[config.mk]
export PLATFORM = asap7
export DESIGN_NAME = tick_monitor
export DESIGN_NICKNAME = d
export VERILOG_FILES = /design/src/rtl/tick_monitor.sv
export SDC_FILE = /design/constraint.sdc
export NUM_CORES = 1
export LEC_CHECK = 0
export ABC_AREA = 0
export BUFFER_PORTS_ARGS = -buffer_cell BUFx2_ASAP7_75t_R
export CAP_MARGIN = 20
export CELL_PAD_IN_SITES_DETAIL_PLACEMENT = 1
export CELL_PAD_IN_SITES_GLOBAL_PLACEMENT = 1
export CORE_AREA = 3 3 12.1 12.3
export CORNER = BC
export CTS_BUF_LIST = BUFx2_ASAP7_75t_R BUFx4_ASAP7_75t_R BUFx8_ASAP7_75t_R
export CTS_CLUSTER_SIZE = 14
export DETAILED_ROUTE_END_ITERATION = 10
export DIE_AREA = 0 0 15.1 15.3
export PLACE_DENSITY = 0.88
export SYNTH_ARGS = -nofsm -noshare
export SYNTH_HDL_FRONTEND = slang
export SYNTH_SLANG_ARGS = --single-unit
[constraint.sdc]
# times in ps, capacitances in fF
create_clock -name clk -period 650 [get_ports clk]
set_input_delay 32.5 -clock clk [delete_from_list [all_inputs] [get_ports clk]]
set_output_delay 32.5 -clock clk [all_outputs]
set_load 5 [all_outputs]
[src/rtl/tick_monitor.sv]
// Watches a periodic tick stream, measures each interval and classifies it
// against an N+1 +/- TOL window; locks after LOCK good intervals in a row.
module tick_monitor #(
  parameter int N     = 200000,
  parameter int CBITS = 18,
  parameter int TOL   = 2,
  parameter int LOCK  = 4
) (
  input  logic             clk,
  input  logic             rst,
  input  logic             en,
  input  logic             tick,
  input  logic             clr,
  output logic             locked,
  output logic             fault,
  output logic             early,
  output logic             late,
  output logic [CBITS-1:0] period,
  output logic [7:0]       good_cnt
);

  typedef enum logic [2:0] {
    IDLE   = 3'd0,
    ACQ    = 3'd1,
    TRACK  = 3'd2,
    LOCKED = 3'd3,
    FAULT  = 3'd4
  } state_t;

  localparam logic [CBITS-1:0] TIMEOUT = CBITS'(N + TOL + 1);
  localparam logic [CBITS-1:0] WIN_LO  = CBITS'(N + 1 - TOL);
  localparam logic [7:0]       LOCK_C  = 8'(LOCK);

  state_t           state;
  logic [CBITS-1:0] gcnt;
  logic [CBITS-1:0] interval;
  logic [7:0]       good_inc;

  // gcnt never exceeds TIMEOUT while tracking, so gcnt+1 cannot overflow.
  assign interval = gcnt + CBITS'(1);
  assign good_inc = (good_cnt == 8'hFF) ? good_cnt : good_cnt + 8'd1;

  always_ff @(posedge clk or negedge rst) begin
    if (!rst) begin
      state    <= IDLE;
      gcnt     <= '0;
      locked   <= 1'b0;
      fault    <= 1'b0;
      early    <= 1'b0;
      late     <= 1'b0;
      period   <= '0;
      good_cnt <= '0;
    end else begin
      early <= 1'b0;
      late  <= 1'b0;
      if (!en) begin
        state    <= IDLE;
        gcnt     <= '0;
        good_cnt <= '0;
        locked   <= 1'b0;
        fault    <= 1'b0;
      end else begin
        case (state)
          IDLE: begin
            state <= ACQ;
            gcnt  <= '0;
          end
          ACQ: begin
            // First tick only sets the phase reference; no interval yet.
            if (tick) begin
              state    <= TRACK;
              gcnt     <= '0;
              good_cnt <= '0;
            end else if (gcnt != '1) begin
              gcnt <= gcnt + CBITS'(1);
            end
          end
          TRACK, LOCKED: begin
            // Timeout has priority over a coincident tick.
            if (gcnt == TIMEOUT) begin
              late     <= 1'b1;
              state    <= FAULT;
              fault    <= 1'b1;
              locked   <= 1'b0;
              gcnt     <= '0;
              good_cnt <= '0;
            end else if (tick) begin
              period <= interval;
              gcnt   <= '0;
              if (interval < WIN_LO) begin
                early    <= 1'b1;
                state    <= FAULT;
                fault    <= 1'b1;
                locked   <= 1'b0;
                good_cnt <= '0;
              end else begin
                good_cnt <= good_inc;
                if (state == TRACK && good_inc == LOCK_C) begin
                  state  <= LOCKED;
                  locked <= 1'b1;
                end
              end
            end else begin
              gcnt <= gcnt + CBITS'(1);
            end
          end
          FAULT: begin
            gcnt <= '0;
            if (clr) begin
              state <= ACQ;
              fault <= 1'b0;
            end
          end
          default: begin
            state    <= IDLE;
            gcnt     <= '0;
            locked   <= 1'b0;
            fault    <= 1'b0;
            good_cnt <= '0;
          end
        endcase
      end
    end
  end

endmodule

==> run metrics, run 1 <==
status complete, no violations; #FFs+latches synth 51; hold path start clr; Req. time, crit path ~680 ps; slew at the pin closest to its max-slew limit 170 ps; Post-synth ARST share 100%; M4 WL 92 um; pre-CTS setup slack roughly 320 ps; Static Leak 23.6 nW; core box area 80.8 um^2; placed wire-length estimate 687 um; DR vias just under 3000; vias per cell 6.74; post-synthesis compound-gate area fraction 20.2%; Setup CP Type flop to flop; fin cells 441; Design Power between 200 and 250 uW; Area Growth Syn to Fin 14.1%; TNS Setup 0 ps; Max Cap Viol 0; sequential element share of the synthesized area 45.6%; Final Cycle Share 51.5%; post-route antenna net violation count 0; Mapped Area 42.4 um^2; Post-Syn Area per Cell around 0.14 um^2; routed wl M3 between 400 and 500 um; CTS Buf Count 5; critical path endpoint category flop; r2r setup slk 315 ps; reg2reg end period[16]$_DFFE_PN0P_; Final Hold Violating Endpoints 0; GRT Util Overall approximately 4.8%; Final Hold Slack ~12 ps; Hold Path Class input port to flop; critical-path maximum fanout 20; # H-tree levels 2; FF-to-FF Start gcnt[0]$_DFFE_PN0P_; die area 231 um^2; first-pass GRT wire length 1450 um; wire length on M2 355 um; Clock Skew 4.64 ps; f_max 2990 MHz; min Tclk post-route between 300 and 400 ps; Initial DRT Pass Iterations 3; CTS Buffer Depth 2; post-synthesis xor/xnor area fraction 4.98%; Initial Util 52.5%; dpl cells ~430; vias in the first global route around 2900; IO buf count 34; TritonCTS clock tree done; fin nets 379; GR Overflow Total 0; IO Pins 35; Die Y 15.3 um; Filler cells 616; Clk pin slew, worst setup/hold paths between 30 and 40 ps; worst setup margin 315 ps; root buffer cell BUFx2; Clock Sinks between 50 and 60; Initial DRC Count between 40 and 50; drt wl/cell about 2 um; Post-CTS Setup Inserts 0; layout cell share with drive strength beyond 1 between 20% and 30%; Post-synth top flop DFFASRHQNx1; final slew viol count 0; post-CTS sizing 0; GPL Wtd Cong between 0.5 and 0.6; yosys warns 1; Netlist cell types 35; Syn Inst Count 298; Die X 15.1 um; RSZ-0062 raised after global routing false; Worst-Skew Late Latency ~43 ps; num rows 33; relative slew slack 46.8%; CP Launch Type flop; hold_buf cts 0; final wirelength between 800 and 900 um; worst setup path endpoint period[16]$_DFFE_PN0P_; WP data arrival 365 ps; beginning of the critical path gcnt[0]$_DFFE_PN0P_; reg2reg path depth 6; largest family of logic cells by synthesized area simple AND/OR/NAND/NOR gates; Antenna diodes 0; post-synthesis simple-gate area fraction 22.1%; largest net degree at the start of global routing 52; final setup vio count 0; power per cell area between 4000 and 5000 nW/um^2; # DRC 0; VDD IR max 1.45 mV; area share of fa/ha/maj cells after synthesis 0%
-- how the worst min path moves through the flow --
stage                      endpoint  slack, ps  cells past startpoint
4_1_cts        state[2]$_DFFE_PN0P_         11                      3
5_1_grt        state[2]$_DFFE_PN0P_         10                      3
3_3_place_gp     locked$_DFFE_PN0P_         46                      3
2_1_floorplan       early$_DFF_PN0_         16                      0
6_report       state[2]$_DFFE_PN0P_         12                      3
3_5_place_dp     locked$_DFFE_PN0P_         46                      3
-- layout make-up --
class                   instances  area, um^2  share of cell area [%]
multi-input cells             191        20.1                    41.5
clock buffers                   6       0.437                   0.904
flip-flops and latches         51        19.3                    40.0
tie cells                      51        2.23                    4.61
inverters                      40        1.75                    3.62
clock inverters                 2       0.146                   0.301
well taps                      66        1.92                    3.98
repair buffers                 34        2.48                    5.12
-- sequential cells by signal (all words and copies together) (netlist names) --
signal and cells:
good_cnt 8, fault 1, late 1, gcnt 18, early 1, state 3
period 18, locked 1
-- worst max-delay path, stage by stage, from the launching register on --
cell and delay, ps:
DFFASRHQNx1 67, OR3x1 44, INVx1 14, AND5x1 38, NOR2x1 49, NAND2x1 71
OA21x2 31
-- synthesized netlist by cell type, drive strengths merged, types with 4 or more instances --
library cell / count / area, um^2
DFFASRHQN: 51 / 19.3
INV: 40 / 1.75
AO21: 37 / 3.25
AND3: 23 / 2.01
BUF: 15 / 1.21
OA21: 15 / 1.53
NOR2: 12 / 1.05
AND2: 11 / 0.962
OR3: 11 / 0.991
NAND2: 9 / 0.787
OR2: 9 / 0.787
OR4: 9 / 0.977
XNOR2: 8 / 1.31
OAI21: 6 / 0.700
AND4: 5 / 0.525
AOI21: 5 / 0.583
OR5: 5 / 0.583
XOR2: 5 / 0.802
OA211: 4 / 0.467
-- cell usage in the layout (no fill, tap or decap), types with 5 or more instances in the layout --
master / Yosys / layout
TIEHIx1: 1 / 51
OR2x2: 9 / 9
DFFASRHQNx1: 51 / 51
XNOR2x2: 6 / 6
AO21x1: 36 / 36
OA21x2: 15 / 15
NOR2x1: 12 / 12
AOI21x1: 5 / 5
OR5x1: 5 / 5
AND3x1: 23 / 23
OR3x1: 9 / 9
INVx1: 40 / 40
OR4x1: 5 / 5
AND2x2: 11 / 11
OAI21x1: 6 / 6
BUFx2: 11 / 40
XOR2x2: 5 / 5
NAND2x1: 9 / 9
-- logic make-up (layout without fill, tap and decap cells) --
family | after synthesis | in the layout
AOI/OAI and AO/OA | 79 | 79
xor gates and xnor gates | 13 | 13
buffers and inverters | 55 | 82
DFF | 51 | 51
other | 1 | 51
and+or+nand+nor | 99 | 99
-- power by group --
part	total, mW	switching, mW	internal (mW)	leakage (nW)
combinational	0.0762	0.0478	0.0284	18.1
sequential	0.0894	0.00774	0.0817	5.15
clock	0.0515	0.0374	0.0141	0.359
total	0.217	0.0930	0.124	23.6
-- per-layer routing --
layer  vias to the layer above  global-route usage [%]  part of all wire [%]
M7                           -                       0                     0
M3                         155                    9.72                    48
M5                           0                   0.628                   1.2
M4                          19                    1.88                    10
M1                        1119                       -                     -
M2                        1681                    10.8                    40
M6                           0                       0                     0
-- stage by stage --
stage,cell area [um^2],util (%)
floorplan,44.6,-
global placement,47.8,59.1
detailed placement,47.8,59.1
CTS,48.4,59.8
global route,48.4,59.8
finish,48.4,59.8
(Power assumes the default switching activity.)
==> run 2: changes to the inputs <==
--- a/config.mk
+++ b/config.mk
@@ -10,13 +10,13 @@
 export CAP_MARGIN = 20
 export CELL_PAD_IN_SITES_DETAIL_PLACEMENT = 1
 export CELL_PAD_IN_SITES_GLOBAL_PLACEMENT = 1
-export CORE_AREA = 3 3 12.1 12.3
+export CORE_AREA = 3 3 13 13.2
 export CORNER = BC
 export CTS_BUF_LIST = BUFx2_ASAP7_75t_R BUFx4_ASAP7_75t_R BUFx8_ASAP7_75t_R
 export CTS_CLUSTER_SIZE = 14
 export DETAILED_ROUTE_END_ITERATION = 10
-export DIE_AREA = 0 0 15.1 15.3
-export PLACE_DENSITY = 0.88
+export DIE_AREA = 0 0 16 16.2
+export PLACE_DENSITY = 0.78
 export SYNTH_ARGS = -nofsm -noshare
 export SYNTH_HDL_FRONTEND = slang
 export SYNTH_SLANG_ARGS = --single-unit
==> constraint.sdc (replaced) <==
# times in ps, capacitances in fF
create_clock -name clk -period 305 [get_ports clk]
set_input_delay 15.25 -clock clk [delete_from_list [all_inputs] [get_ports clk]]
set_output_delay 15.25 -clock clk [all_outputs]
set_load 5 [all_outputs]
==> run 2 against run 1 <==
The run now ends with hold timing unresolved. Sequential power up 110%. Combinational power increased by 120%. Cell count is 2.7% higher. Die area grew 12%. Non-clock buffer count grew 7. Worst setup slack lost 290 ps. Core utilization down 9.0 points. Critical endpoint is now good_cnt[3]$_DFFE_PN0P_. Largest cell class unchanged.
==> run metrics, run 2 (same netlist as run 1, synthesis figures left out) <==
status finished with violations; failing checks hold timing; power per cell area 9500 nW/um^2 (+110%); TNS Setup 0 ps (unchanged); Area Growth Syn to Fin 15.7%; f_max 3590 MHz (+20%); # DRC 0 (unchanged); # H-tree levels 2 (unchanged); Antenna diodes 0 (unchanged); vias in the first global route 2779 (-3.5%); Clock Skew 4.61 ps (-0.0236 ps); critical path endpoint category flop; slew at the pin closest to its max-slew limit 173 ps (+2.61 ps); layer with the highest usage M2; placed wire-length estimate 684 um (-0.44%); Req. time, crit path 335 ps (-345 ps); num rows 36 (+9.1%); GRT Util Overall 4.17% (-0.60 points); FF-to-FF Start gcnt[0]$_DFFE_PN0P_; Static Leak 24.3 nW (+3.0%); reg2reg end good_cnt[3]$_DFFE_PN0P_; IO Pins 35 (unchanged); root buffer cell BUFx2; Clock Sinks 51 (unchanged); GPL Wtd Cong 0.573 (+5.1%); Clk pin slew, worst setup/hold paths 35 ps (about the same); vias per cell 6.63 (-1.7%); Filler cells 684 (+11%); RSZ-0062 raised after global routing false; Hold Path Class input port to asynchronous set/reset pin; first-pass GRT wire length 1440 um (-0.76%); largest net degree at the start of global routing 52 (unchanged); Final Hold Violating Endpoints 2 (+2); Initial DRC Count 82 (+67%); IO buf count 34 (unchanged); drt wl/cell 2.01 um (-0.23%); final setup vio count 0 (unchanged); critical-path maximum fanout 10 (-50%); DR vias 3003 (+0.98%); CP Launch Type flop; post-route antenna net violation count 0 (unchanged); GRT M2 Usage 9.77% (-1.0 points); multi-input combinational cell area 20.1 um^2 (unchanged); fin nets 386 (+1.8%); r2r setup slk 26 ps (-289 ps); Final Hold Slack -2.72 ps (-15.1 ps); register area 19.3 um^2 (unchanged); GR Overflow Total 0 (unchanged); TritonCTS clock tree done; final wirelength 909 um (+2.5%); CTS Buffer Depth 2 (unchanged); WP data arrival 308 ps (-57 ps); most frequent cells in the layout DFFASRHQNx1, TIEHIx1, BUFx2; routing usage on M4 1.57% (-0.31 points); VDD IR max 3.31 mV (+130%); Die Y 16.2 um (+5.9%); Design Power 466 uW (+110%); Initial DRT Pass Iterations 4 (+1); M3 usage 8.09% (-1.6 points); top flop regs gcnt x18, period x18, good_cnt x8; Initial Util 43.9% (-8.6 points); Post-CTS Setup Inserts 0 (unchanged); die area 259 um^2 (+12%); Setup CP Type flop to flop; reg2reg path depth 7 (+1); core box area 96.6 um^2 (+19%); final slew viol count 0 (unchanged); layout cell share with drive strength beyond 1 28.3% (+1.1 points); Max Cap Viol 0 (unchanged); min Tclk post-route 279 ps (-56.1 ps); Die X 16 um (+6.0%); CTS Buf Count 5 (unchanged); Final Cycle Share 91.3% (+40 points); Worst-Skew Late Latency 43 ps (about the same); relative slew slack 46.0% (-0.82 points)
run 2: cell count changes in the layout (fill, tap and decap cells not counted):
cell   change
INVx2      -1
INVx3      +1
BUFx2      +1
BUFx3      +5
run 2: worst max-delay path, stage by stage (launching register included):
cell and delay (ps):
DFFASRHQNx1 66, OR3x1 44, OR3x2 36, XNOR2x1 16
OR5x1 33, AO31x2 28, NOR2x1 20, AO22x1 19
run 2: area by class of cell:
| class | instances | share of cell area, % |
|---|---|---|
| timing repair buffer | 41 | 6.24 |
| tap | 72 | 4.28 |
| clock buffer | 5 | 0.743 |
| tie | 51 | 4.55 |
| clock inverter | 2 | 0.327 |
| inverter | 40 | 3.57 |
| multi-input combinational | 191 | 40.9 |
| sequential | 51 | 39.4 |
run 2: worst max-delay path by stage:
stage	from	endpoint	slack, ps	cells past startpoint
final	gcnt[0]$_DFFE_PN0P_	good_cnt[3]$_DFFE_PN0P_	26	7
after CTS	gcnt[0]$_DFFE_PN0P_	good_cnt[3]$_DFFE_PN0P_	30	7
after detailed placement	gcnt[0]$_DFFE_PN0P_	period[1]$_DFFE_PN0P_	36	6
after global routing	gcnt[0]$_DFFE_PN0P_	period[16]$_DFFE_PN0P_	17	6
after floorplan	gcnt[5]$_DFFE_PN0P_	good_cnt[4]$_DFFE_PN0P_	54	8
after global placement	gcnt[0]$_DFFE_PN0P_	good_cnt[0]$_DFFE_PN0P_	38	7
run 2: routing by layer:
layer	vias to the layer above	wire, um
M2	1738	391
M5	0	15
M4	22	65
M3	110	437
M7	-	0
M1	1133	-
M6	0	0
run 2: report_power, final:
group | total [mW] | switching, mW | internal [mW]
clock network | 0.111 | 0.0837 | 0.0269
logic | 0.165 | 0.102 | 0.0632
registers | 0.191 | 0.0165 | 0.174
run 2: repair_timing:
| action | CTS | global route |
|---|---|---|
| endpoints found under the hold margin | 3 | 0 |
| hold buffers | 2 | 0 |
| gates resized for setup | 0 | 0 |
run 2: through the flow:
step	setup slack (ps)	area (um^2)	std cells	util (%)
floorplan	54.3	44.6	348	-
global placement	38.1	48.4	444	50.1
detailed placement	35.7	48.4	444	50.1
CTS	29.6	49.1	453	50.8
global route	17.1	49.1	453	50.8
finish	26.4	49.1	453	50.8
==> run 3: changes to the inputs <==
==> constraint.sdc (replaced) <==
# times in ps, capacitances in fF
create_clock -name clk -period 305 [get_ports clk]
set_input_delay 30.5 -clock clk [delete_from_list [all_inputs] [get_ports clk]]
set_output_delay 30.5 -clock clk [all_outputs]
set_load 5 [all_outputs]
==> run 3 against run 2 <==
The run now ends clean. Core utilization is 0.15 points lower. Sequential share of layout area is 0.12 points higher. Maximum frequency is 0.11% higher. Count of clock-buffer cells in the layout stayed put. Worst setup slack better by 0.32 ps. Via count is 1.1% lower. Register-to-register slack hardly changed. Largest power group unchanged. Die area stayed put.
==> run metrics, run 3 (same netlist as run 1, synthesis figures left out) <==
GPL Wtd Cong 0.573 (unchanged); r2r setup slk 27 ps (about the same); Initial DRC Count 91 (+11%); Die X 16 um (unchanged); final slew viol count 0 (unchanged); hold_buf cts 0 (-2); worst setup margin 26.7 ps (+0.316 ps); wire length on M2 390 um (-0.26%); TritonCTS clock tree done; DR vias 2969 (-1.1%); WHS Endpoint state[2]$_DFFE_PN0P_; Antenna diodes 0 (unchanged); root buffer cell BUFx2; RSZ-0062 raised after global routing false; CTS Buf Count 5 (unchanged); status complete, no violations; Static Leak 24.2 nW (-0.36%); FF-to-FF Start gcnt[0]$_DFFE_PN0P_; Setup CP Type flop to flop; critical path endpoint category flop; VDD IR max 3.28 mV (-0.94%); first-pass GRT wire length 1440 um (-0.21%); largest net degree at the start of global routing 52 (unchanged); TNS Setup 0 ps (unchanged); CP Launch Type flop; Area Growth Syn to Fin 15.4%; reg2reg end good_cnt[3]$_DFFE_PN0P_; Req. time, crit path 335 ps (about the same); routed wl M3 433 um (-0.92%); WP data arrival 308 ps (about the same); hold path start clr; top flop regs gcnt x18, period x18, good_cnt x8; fin nets 384 (-0.52%); Final Cycle Share 91.2% (-0.10 points); Hold Path Class input port to flop; critical-path maximum fanout 10 (unchanged); slew at the pin closest to its max-slew limit 173 ps (+0.393 ps); # DRC 0 (unchanged); Filler cells 684 (unchanged); Worst-Skew Late Latency 43 ps (about the same); relative slew slack 45.8% (-0.12 points); Clock Skew 4.43 ps (-0.179 ps); Initial DRT Pass Iterations 4 (unchanged); GR Overflow Total 0 (unchanged); most frequent cells in the layout DFFASRHQNx1, TIEHIx1, INVx1; min Tclk post-route 278 ps (-0.316 ps); vias in the first global route 2770 (-0.32%); drt wl/cell 2.01 um (+0.33%); power per cell area 9520 nW/um^2 (+0.17%); Max Cap Viol 0 (unchanged); register area 19.3 um^2 (unchanged); Clock Sinks 51 (unchanged); Final Hold Violating Endpoints 0 (-2); post-route antenna net violation count 0 (unchanged); post-CTS sizing 0 (unchanged); M4 WL 69 um (+6.2%); Post-CTS Setup Inserts 0 (unchanged); Die Y 16.2 um (unchanged); pre-CTS setup slack 35.7 ps (unchanged); # H-tree levels 2 (unchanged); IO buf count 34 (unchanged); multi-input combinational cell area 20.1 um^2 (unchanged); reg2reg path depth 7 (unchanged); core box area 96.6 um^2 (unchanged); die area 259 um^2 (unchanged); placed wire-length estimate 684 um (unchanged); layout cell share with drive strength beyond 1 28.0% (-0.38 points); final wirelength 908 um (-0.11%); final setup vio count 0 (unchanged); vias per cell 6.58 (-0.69%); WHS Path Cells 3; IO Pins 35 (unchanged); Clk pin slew, worst setup/hold paths 35 ps (about the same); CTS Buffer Depth 2 (unchanged); GRT Util Overall 4.16% (-0.0052 points); Initial Util 43.9% (unchanged); num rows 36 (unchanged); f_max 3590 MHz (+0.11%)
[run 3: cell count changes in the layout (fill, tap and decap cells not counted), sizes merged]
cell  change
BUF       -2
[run 3: per-stage QoR]
step / cell area, um^2 / hold slack (ps) / total power, mW / util, % / cells
floorplan: 44.6 / 13.6 / 0.333 / - / 348
global placement: 48.4 / 46.0 / 0.360 / 50.1 / 444
detailed placement: 48.4 / 46.9 / 0.362 / 50.1 / 444
CTS: 48.9 / 9.01 / 0.469 / 50.7 / 451
global route: 48.9 / 7.85 / 0.485 / 50.7 / 451
finish: 48.9 / 10.3 / 0.466 / 50.7 / 451
[run 3: layer usage]
layer  vias to the layer above  GRT usage (%)  share of wire [%]
M1                        1129              -                  -
M2                        1709           9.74                 43
M3                         109           8.09                 48
M4                          22           1.57                7.6
M5                           0          0.731                1.7
M6                           0              0                  0
M7                           -              0                  0
[run 3: worst max-delay path: stages, from the launching register on]
cell and delay [ps]:
DFFASRHQNx1 66, OR3x1 44, OR3x2 36, XNOR2x1 16, OR5x1 33, AO31x2 28, NOR2x1 20, AO22x1 19
[run 3: power breakdown]
group | internal (mW) | switching (mW) | leakage [nW] | total, mW
registers | 0.174 | 0.0164 | 5.15 | 0.190
logic | 0.0628 | 0.102 | 18.7 | 0.165
clock network | 0.0269 | 0.0838 | 0.332 | 0.111
[run 3: cell type report]
| class | count | area share [%] |
|---|---|---|
| inverters | 40 | 3.58 |
| repair buffers | 39 | 5.96 |
| tie cells | 51 | 4.56 |
| flip-flops and latches | 51 | 39.5 |
| clock buffers | 5 | 0.745 |
| clock inverters | 2 | 0.328 |
| multi-input cells | 191 | 41.0 |
| well taps | 72 | 4.29 |
[run 3: worst max-delay path by stage]
stage / slack [ps] / startpoint / endpoint / cells after the start
6_report: 27 / gcnt[0]$_DFFE_PN0P_ / good_cnt[3]$_DFFE_PN0P_ / 7
5_1_grt: 17 / gcnt[0]$_DFFE_PN0P_ / period[16]$_DFFE_PN0P_ / 6
4_1_cts: 30 / gcnt[0]$_DFFE_PN0P_ / good_cnt[3]$_DFFE_PN0P_ / 7
2_1_floorplan: 54 / gcnt[5]$_DFFE_PN0P_ / good_cnt[4]$_DFFE_PN0P_ / 8
3_3_place_gp: 38 / gcnt[0]$_DFFE_PN0P_ / good_cnt[0]$_DFFE_PN0P_ / 7
3_5_place_dp: 36 / gcnt[0]$_DFFE_PN0P_ / period[1]$_DFFE_PN0P_ / 6
